$ cat src/rtl/cnt_reload_pkg.sv
// Shared types and constants for the reloadable counter-chain sequencer.
// Holds the FSM state encoding, the per-state control decode and event-counter sizing.
package cnt_reload_pkg;

  typedef enum logic [1:0] {
    ST_IDLE = 2'd0,
    ST_LOAD = 2'd1,
    ST_RUN  = 2'd2,
    ST_HOLD = 2'd3
  } state_t;

  typedef struct packed {
    logic sp;
    logic sd;
    logic ci;
    logic busy;
  } ctrl_t;

  localparam int MIN_PERIOD = 2;

  localparam int                ECNT_W   = 8;
  localparam logic [ECNT_W-1:0] ECNT_MAX = 8'd255;

  // Fixed chain-control pattern for each state; every output is a pure function of state.
  function automatic ctrl_t state_ctrl(input state_t st);
    ctrl_t c;
    c = '{sp: 1'b0, sd: 1'b0, ci: 1'b0, busy: 1'b0};
    case (st)
      ST_LOAD: c = '{sp: 1'b1, sd: 1'b1, ci: 1'b0, busy: 1'b1};
      ST_RUN:  c = '{sp: 1'b1, sd: 1'b0, ci: 1'b1, busy: 1'b1};
      ST_HOLD: c = '{sp: 1'b0, sd: 1'b0, ci: 1'b0, busy: 1'b1};
      default: c = '{sp: 1'b0, sd: 1'b0, ci: 1'b0, busy: 1'b0};
    endcase
    return c;
  endfunction

endpackage

$ cat src/rtl/cnt_reload_shadow.sv
// One-entry shadow register for the requested period with a valid/ready write port.
// A write always wins over a same-edge transfer, so the new value stays pending.
module cnt_reload_shadow
  import cnt_reload_pkg::*;
#(
  parameter int WIDTH = 16
) (
  input  logic             clk,
  input  logic             srst,
  input  logic             ldv,
  input  logic [WIDTH-1:0] ldd,
  input  logic             xfer,
  output logic             ldr,
  output logic             pending,
  output logic [WIDTH-1:0] shadow
);

  logic             pending_reg;
  logic [WIDTH-1:0] shadow_reg;
  logic             wr;

  assign wr = ldv & ~pending_reg;

  always_ff @(posedge clk) begin
    if (srst) begin
      pending_reg <= 1'b0;
      shadow_reg  <= '0;
    end else if (wr) begin
      shadow_reg  <= ldd;
      pending_reg <= 1'b1;
    end else if (xfer) begin
      pending_reg <= 1'b0;
    end
  end

  assign ldr     = ~pending_reg;
  assign pending = pending_reg;
  assign shadow  = shadow_reg;

endmodule

$ cat src/rtl/cnt_reload_seq.sv
// Sequencer for a cascaded 4-bit loadable up-counter chain: loads 1-Pe, counts to
// terminal count, then reloads (AUTO=1) or stops (AUTO=0), emitting an event per period.
module cnt_reload_seq
  import cnt_reload_pkg::*;
#(
  parameter int WIDTH = 16,
  parameter bit AUTO  = 1'b1
) (
  input  logic              CK,
  input  logic              CD,
  input  logic              LDV,
  input  logic [WIDTH-1:0]  LDD,
  output logic              LDR,
  input  logic              GO,
  input  logic              HALT,
  input  logic              STOP,
  input  logic              TC,
  output logic              SP,
  output logic              SD,
  output logic              CI,
  output logic [WIDTH-1:0]  D,
  output logic              EVT,
  output logic              BUSY,
  output logic [ECNT_W-1:0] ECNT
);

  localparam logic [WIDTH-1:0] MIN_P = WIDTH'(MIN_PERIOD);
  localparam logic [WIDTH-1:0] ONE   = WIDTH'(1);

  generate
    if ((WIDTH % 4) != 0 || WIDTH < 8) begin : g_width_check
      $error("cnt_reload_seq: WIDTH must be a multiple of 4 and at least 8");
    end
  endgenerate

  state_t            state_reg;
  state_t            state_next;
  ctrl_t             ctrl_reg;
  logic [WIDTH-1:0]  period_reg;
  logic [WIDTH-1:0]  d_reg;
  logic [WIDTH-1:0]  period_sel;
  logic [WIDTH-1:0]  period_eff;
  logic              evt_reg;
  logic              evt_next;
  logic              enter_load;
  logic              restart;
  logic [ECNT_W-1:0] ecnt_reg;
  logic              pending;
  logic [WIDTH-1:0]  shadow;

  cnt_reload_shadow #(
    .WIDTH(WIDTH)
  ) u_shadow (
    .clk    (CK),
    .srst   (CD),
    .ldv    (LDV),
    .ldd    (LDD),
    .xfer   (enter_load),
    .ldr    (LDR),
    .pending(pending),
    .shadow (shadow)
  );

  // TC outranks HALT in RUN; STOP outranks everything.
  always_comb begin
    state_next = state_reg;
    if (STOP) begin
      state_next = ST_IDLE;
    end else begin
      case (state_reg)
        ST_IDLE: if (GO) state_next = ST_LOAD;
        ST_LOAD: state_next = ST_RUN;
        ST_RUN: begin
          if (TC)        state_next = AUTO ? ST_LOAD : ST_IDLE;
          else if (HALT) state_next = ST_HOLD;
        end
        ST_HOLD: if (!HALT) state_next = ST_RUN;
        default: state_next = ST_IDLE;
      endcase
    end
  end

  always_comb begin
    period_sel = pending ? shadow : period_reg;
    period_eff = (period_sel < MIN_P) ? MIN_P : period_sel;
  end

  assign enter_load = (state_next == ST_LOAD) && (state_reg != ST_LOAD);
  assign restart    = (state_reg == ST_IDLE) && (state_next == ST_LOAD);
  assign evt_next   = (state_reg == ST_RUN) && TC && !STOP;

  always_ff @(posedge CK) begin
    if (CD) begin
      state_reg  <= ST_IDLE;
      ctrl_reg   <= state_ctrl(ST_IDLE);
      period_reg <= MIN_P;
      d_reg      <= ONE - MIN_P;
      evt_reg    <= 1'b0;
      ecnt_reg   <= '0;
    end else begin
      state_reg <= state_next;
      ctrl_reg  <= state_ctrl(state_next);
      evt_reg   <= evt_next;
      if (enter_load) begin
        period_reg <= period_eff;
        d_reg      <= ONE - period_eff;
      end
      if (restart) begin
        ecnt_reg <= '0;
      end else if (evt_next && ecnt_reg != ECNT_MAX) begin
        ecnt_reg <= ecnt_reg + 1'b1;
      end
    end
  end

  assign SP   = ctrl_reg.sp;
  assign SD   = ctrl_reg.sd;
  assign CI   = ctrl_reg.ci;
  assign BUSY = ctrl_reg.busy;
  assign D    = d_reg;
  assign EVT  = evt_reg;
  assign ECNT = ecnt_reg;

endmodule

$ cat config.mk
export PLATFORM = ihp-sg13g2
export DESIGN_NAME = cnt_reload_seq
export DESIGN_NICKNAME = d
export VERILOG_FILES = /design/src/rtl/cnt_reload_pkg.sv /design/src/rtl/cnt_reload_shadow.sv /design/src/rtl/cnt_reload_seq.sv
export SDC_FILE = /design/constraint.sdc
export NUM_CORES = 1
export LEC_CHECK = 0
export BUFFER_PORTS_ARGS = -buffer_cell sg13g2_buf_1
export CORE_ASPECT_RATIO = 1.1
export CORE_MARGIN = 24
export CORE_UTILIZATION = 57
export DETAILED_ROUTE_END_ITERATION = 10
export HOLD_SLACK_MARGIN = 0.08
export PLACE_DENSITY = 0.82
export SYNTH_ARGS = -nofsm -noshare
export SYNTH_HDL_FRONTEND = slang
export SYNTH_SLANG_ARGS = --single-unit
$ cat constraint.sdc
create_clock -name CK -period 1.6 [get_ports CK]
set_input_delay 0.16 -clock CK [delete_from_list [all_inputs] [get_ports CK]]
set_output_delay 0.16 -clock CK [all_outputs]
set_load 0.01 [all_outputs]
==> results of run 1 <==
==> power groups by stage <==
stage	Combinational, mW	Clock [mW]	Sequential, mW
after detailed placement	0.312	0	2.21
after floorplan	0.225	0	2.21
after CTS	0.346	1.19	2.19
final	0.353	1.17	2.19
after global placement	0.301	0	2.21
after global routing	0.392	1.26	2.19
==> metrics by stage <==
step / instances / power [mW] / setup slack (ns) / hold WS, ns
after floorplan: 427 / 2.43 / 0.310 / 0.266
final: 532 / 3.71 / 0.131 / 0.117
after CTS: 532 / 3.73 / 0.156 / 0.0896
after detailed placement: 491 / 2.52 / 0.167 / 0.292
after global placement: 490 / 2.51 / 0.230 / 0.289
after global routing: 532 / 3.84 / 0.0253 / 0.0962
==> placed cells by master, fill, tap and decap left out, types with 10 or more instances in the layout <==
| cell | instances |
|---|---|
| a21oi_1 | 42 |
| nor3_1 | 26 |
| buf_1 | 81 |
| o21ai_1 | 12 |
| dlygate4sd3_1 | 23 |
| mux2_1 | 10 |
| inv_1 | 12 |
| nand2_1 | 51 |
| nor2b_1 | 10 |
| nor2_1 | 47 |
| tiehi | 63 |
| buf_8 | 16 |
| dfrbpq_1 | 63 |
| nand3_1 | 10 |
==> routing by layer <==
metal	part of all wire [%]	global-route usage (%)	up-vias	routed length (um)
Metal1	-	-	1573	-
Metal2	56	20.1	1306	6480
Metal3	40	10.2	100	4590
Metal4	4.7	0.225	0	544
Metal5	0	0	-	0
==> what timing repair did <==
action                    in CTS  in global routing
hold buffers                  23                  0
resized for setup              0                  0
hold endpoints to repair      22                  0
==> cell type report <==
class / instances / area, um^2 / share of cell area [%]
Tie cell: 63 / 457 / 6.04
Multi-Input combinational cell: 268 / 2560 / 33.8
Timing Repair Buffer: 109 / 1010 / 13.3
Clock buffer: 17 / 392 / 5.18
Inverter: 11 / 59.9 / 0.791
Sequential cell: 63 / 3090 / 40.8
Clock inverter: 1 / 5.44 / 0.0719
==> final timing paths <==
check | endpoint | cells past startpoint
worst max-delay path | D[4] | 8
worst min-delay path | EVT | 3
worst min register to register | D[6] | 2
worst max register to register | D[4] | 8
==> critical path, cell delays in order, from the launching register on <==
cell and delay (ns):
dfrbpq_1 0.19, buf_1 0.16, buf_1 0.18, a21oi_1 0.16, buf_1 0.13, nor4_1 0.17
a21oi_1 0.14, xor2_1 0.12, o21ai_1 0.09
==> cell families after synthesis <==
group,count (synthesis)
AND/OR/NAND/NOR,175
AO/OA/AOI/OAI,73
flip-flops,63
buffers and inverters,33
XOR/XNOR,10
multiplexers,10
other,1
==> flow_summary.toml, run 1 <==
[grt]
global_route.usage.total_pct = 7.32
grt_start_max_net_pins = 17
grt_pass1_wl_um = 18700
grt-ovfl-total = 0
grt_pass1_vias = 2937
antenna_violations_before_repair = 0

[timing]
achievable-frequency_mhz = 681
pins_over_their_fanout_limit = 1
fin_worst_skew_ns = 0.00294
final_count_of_pins_violating_max_slew = 0
grt_setup_unrepaired = "false"
slew_headroom_pct = 88.9
slew_at_the_pin_with_the_worst_max_slew_slack_ns = 0.277
setup_viol = 0
period_minus_slack_ns = 1.47
timing.final.hold_violations = 0
timing.final.crit_share_pct = 91.8
fin_tns_setup_ns = 0

[logic_synthesis]
post_synth_num_cell_types = 30
synth.cell_area_um2 = 5920
synth_largest_type_area_fraction_pct = 52.1
yosysMostFrequentCell = "dfrbpq_1"
yosysSeqAreaShare_pct = 52.1
synth-compound-area-share_pct = 12.4
ys_warn_count = 1
synth_comb_area_leader = "simple AND/OR/NAND/NOR gates"
post_synth_most_frequent_cells = "63 x dfrbpq_1, 51 x nand2_1, 47 x nor2_1"
synthFlopType = "dfrbpq_1"
post_synth.cell_area_avg_um2 = 16.2
synth_mux_area_share_pct = 3.06
synth_seq_cells = 63
synth-simple-area-share_pct = 25.3
synthesis.instances = 365
ys_top_cells_by_area = "dfrbpq_1 52%, a21oi_1 6.4%, nand2_1 6.3%"
synth_area_leader_cell = "dfrbpq_1"
synth_xor_xnor_area_share_pct = 2.45

[die]
row_count = 27
chipHeight_um = 155
io-pin-count = 53
die_span_in_x_um = 145
core_footprint_um2 = 9900
initial_core_util_pct = 59.8
dieArea_um2 = 22500
number_of_well_taps = 0

[power_and_ir_drop]
power.share.sequential_pct = 59.0
power_switching_share_pct = 17.4
comb_power_share_pct = 9.5
power_report.internal_total_mw = 3.06
peak_supply_drop_uv = 6190
total_switching_power_uw = 645
clock_power_share_pct = 31.5
p_leak_nw = 188
pwr_density_cell_nw_per_um2 = 490

[clocking]
htree_num_levels = 4
source_to_sink_clock_delay_at_the_later_pin_of_the_worst_skew_pair_ns = 0.32
clkSinkCount = 63
tritoncts.num_buffers = 17
cts.reportedPaths.clkPinSlew_ns = 0.03
ctsLongestPathBuffers = 2
cts_setup_buffers = 0
cts_tree = "built"
clock-root-buffer = "buf_4"

[critical_path]
reg2reg_slack_ns = 0.13
startpoint_of_the_most_critical_setup_path = "u_shadow.pending"
reg2reg_start = "u_shadow.pending"
critical_path_arrival_ns = 1.67
start_kind = "flip-flop"
crit_type = "flip-flop to flip-flop"
cp_max_fo = 8
worst_setup_path_end_kind = "flip-flop"
worst-endpoint-required_ns = 1.80

[hold_path]
hold_path.class = "input pin to flip-flop"
hold_start = "TC"

[route]
antenna_left = 0
dr.pass1.iters = 4
initialDrtViolationCount = 282
count_of_vias_placed_by_the_detailed_router = 2979
vias_per_cell = 5.60
route.final.wire_length_um = 11600
detail_route.drc_violations = 0
wl_per_cell_um = 21.8

[place]
place_congestion = 0.511
detailed_place_hpwl_um = 8860
dpl_cell_area_um2 = 6790
port-buffer-count = 52

[cells_and_area]
layout.core_utilization_pct = 76.5
n_antenna_cell = 0
fillers = 435
areaGrowthSynthToFinish_pct = 27.8
drive_above_1_share_pct = 5.08
final_area_um2 = 7570
final_net_count = 556

[outcome]
failing_checks = "fanout limit"
run_status = "finished with violations"

[flow_run]
timing.max_cap.violations = 0
(Power assumes the default switching activity.)
==> run 2: changes to the inputs <==
MAX_ROUTING_LAYER = Metal4   (was default)
==> run 2 against run 1 <==
Net effect: the flow still finishes with violations (fanout limit); cell area unchanged; clock-buffer cell count unchanged; largest cell class unchanged; setup slack worse by 0.013 ns; clock power about the same; sequential power about the same; non-clock buffer count unchanged; sequential cell count unchanged; wire length up 0.13%; power about the same; via count down 0.23%.
==> flow_summary.toml, run 2 (synthesis results as in run 1) <==
[outcome]
run_status = "finished with violations"
failing_checks = "fanout limit"

[timing]
slew_headroom_pct = 89.2
setup_viol = 0
grt_setup_unrepaired = "false"
timing.final.crit_share_pct = 92.6
pins_over_their_fanout_limit = 1
fin_tns_setup_ns = 0
period_minus_slack_ns = 1.48
fin_worst_skew_ns = 0.00278
final_count_of_pins_violating_max_slew = 0
timing.final.hold_violations = 0
holdWs_ns = 0.112
slew_at_the_pin_with_the_worst_max_slew_slack_ns = 0.271
achievable-frequency_mhz = 675

[critical_path]
critical_path.cell_chain = "buf_1 -> buf_1 -> a21oi_1 -> buf_1 -> nor4_1 -> a21oi_1 -> xor2_1 -> o21ai_1"
cp_max_fo = 8
crit_type = "flip-flop to flip-flop"
cell_depth_of_the_worst_setup_path = 8
critical_path_arrival_ns = 1.68
worst_setup_path_end_kind = "flip-flop"
timing.critical_path.slowest_cell_delay_ns = 0.20
critPathBufInv = 3
worst-endpoint-required_ns = 1.80
worst-r2r-cell-count = 8
cell_mode_on_critical_path = "buf_1"
cpMaxStageDelayCell = "dfrbpq_1"
timing.critical_path.max_delay_family = "buffers and inverters"
start_kind = "flip-flop"

[grt]
antenna_violations_before_repair = 0
metal4_usage_pct = 0.225
grt_pass1_wl_um = 18800
grt_pass1_vias = 2975
grt.metal2_usage_pct = 19.9
metal3_usage_pct = 10.3
grt_start_max_net_pins = 17
grt.busiest_layer = "Metal2"
global_route.usage.total_pct = 10.1
grt-ovfl-total = 0

[route]
initialDrtViolationCount = 253
vias_per_cell = 5.59
wl_per_cell_um = 21.9
wl_metal2_um = 6590
detail_route.drc_violations = 0
antenna_left = 0
detailroute.wirelength.metal3_um = 4550
route.final.wire_length_um = 11600
dr.pass1.iters = 4
metal4_length_um = 496
count_of_vias_placed_by_the_detailed_router = 2972

[power_and_ir_drop]
pwr_density_cell_nw_per_um2 = 490
p_leak_nw = 188
design_power_total_mw = 3.71
peak_supply_drop_uv = 6220

[hold_path]
hold_path.class = "input pin to flip-flop"
hold_depth = 3

[cells_and_area]
sequential_cell_area_um2 = 3090
multiInputGateArea_um2 = 2560
n_antenna_cell = 0
fillers = 435
leading_cell_type_in_the_layout_fill_and_taps_excluded = "buf_1"
final_area_um2 = 7570
areaGrowthSynthToFinish_pct = 27.8
final_net_count = 556
drive_above_1_share_pct = 5.08
layout_common_cells = "81 x buf_1, 63 x dfrbpq_1, 63 x tiehi, 51 x nand2_1, 47 x nor2_1"

[clocking]
tritoncts.num_buffers = 17
ctsLongestPathBuffers = 2
htree_num_levels = 4
clock-root-buffer = "buf_4"
clkSinkCount = 63
cts_setup_buffers = 0
cts.reportedPaths.clkPinSlew_ns = 0.03
cts_tree = "built"
source_to_sink_clock_delay_at_the_later_pin_of_the_worst_skew_pair_ns = 0.33

[flow_run]
timing.max_cap.violations = 0

[die]
dieArea_um2 = 22500
row_count = 27
chipHeight_um = 155
io-pin-count = 53
initial_core_util_pct = 59.8
number_of_well_taps = 0
die_span_in_x_um = 145
core_footprint_um2 = 9900

[place]
port-buffer-count = 52
dpl_cell_area_um2 = 6790
detailed_place_hpwl_um = 8860
place_congestion = 0.632
==> run 2: cell counts in the layout (fill, tap and decap cells not counted) <==
Identical to the previous run, type by type.
==> run 2: per-stage QoR <==
stage / utilization (%) / std cells / setup slack (ns)
after detailed placement: 68.6 / 491 / 0.167
after global placement: 68.6 / 490 / 0.230
after global routing: 76.5 / 532 / 0.0253
final: 76.5 / 532 / 0.119
after CTS: 76.5 / 532 / 0.156
after floorplan: - / 427 / 0.310
==> run 2: power by group <==
group / switching, mW / internal, mW
Combinational: 0.203 / 0.151
Clock: 0.414 / 0.753
Sequential: 0.0283 / 2.16
Total: 0.645 / 3.06
==> run 2: layout make-up <==
cell class              count  area share [%]
inverters                  11           0.791
multi-input cells         268            33.8
clock buffers              17            5.18
flip-flops and latches     63            40.8
clock inverters             1          0.0719
tie cells                  63            6.04
repair buffers            109            13.3
==> run 2: final timing paths <==
check / startpoint / end / slack [ns]
worst max-delay path: u_shadow.pending / D[4] / 0.12
worst min-delay path: TC / EVT / 0.11
worst max register to register: u_shadow.pending / D[4] / 0.12
worst min register to register: D[6] / D[6] / 0.30
==> run 2: per-layer routing <==
metal,part of all wire [%],vias to the layer above
Metal1,-,1572
Metal2,57,1306
Metal3,39,94
Metal4,4.3,0
Metal5,0,-
==> run 2: worst min-delay path, stage by stage <==
cell and delay (ns):
buf_1 0.08, nand3_1 0.11, nor2_1 0.05
==> run 2: timing repair <==
action                                 CTS  global route
hold buffers                            23             0
gates resized for setup                  0             0
endpoints found under the hold margin   22             0
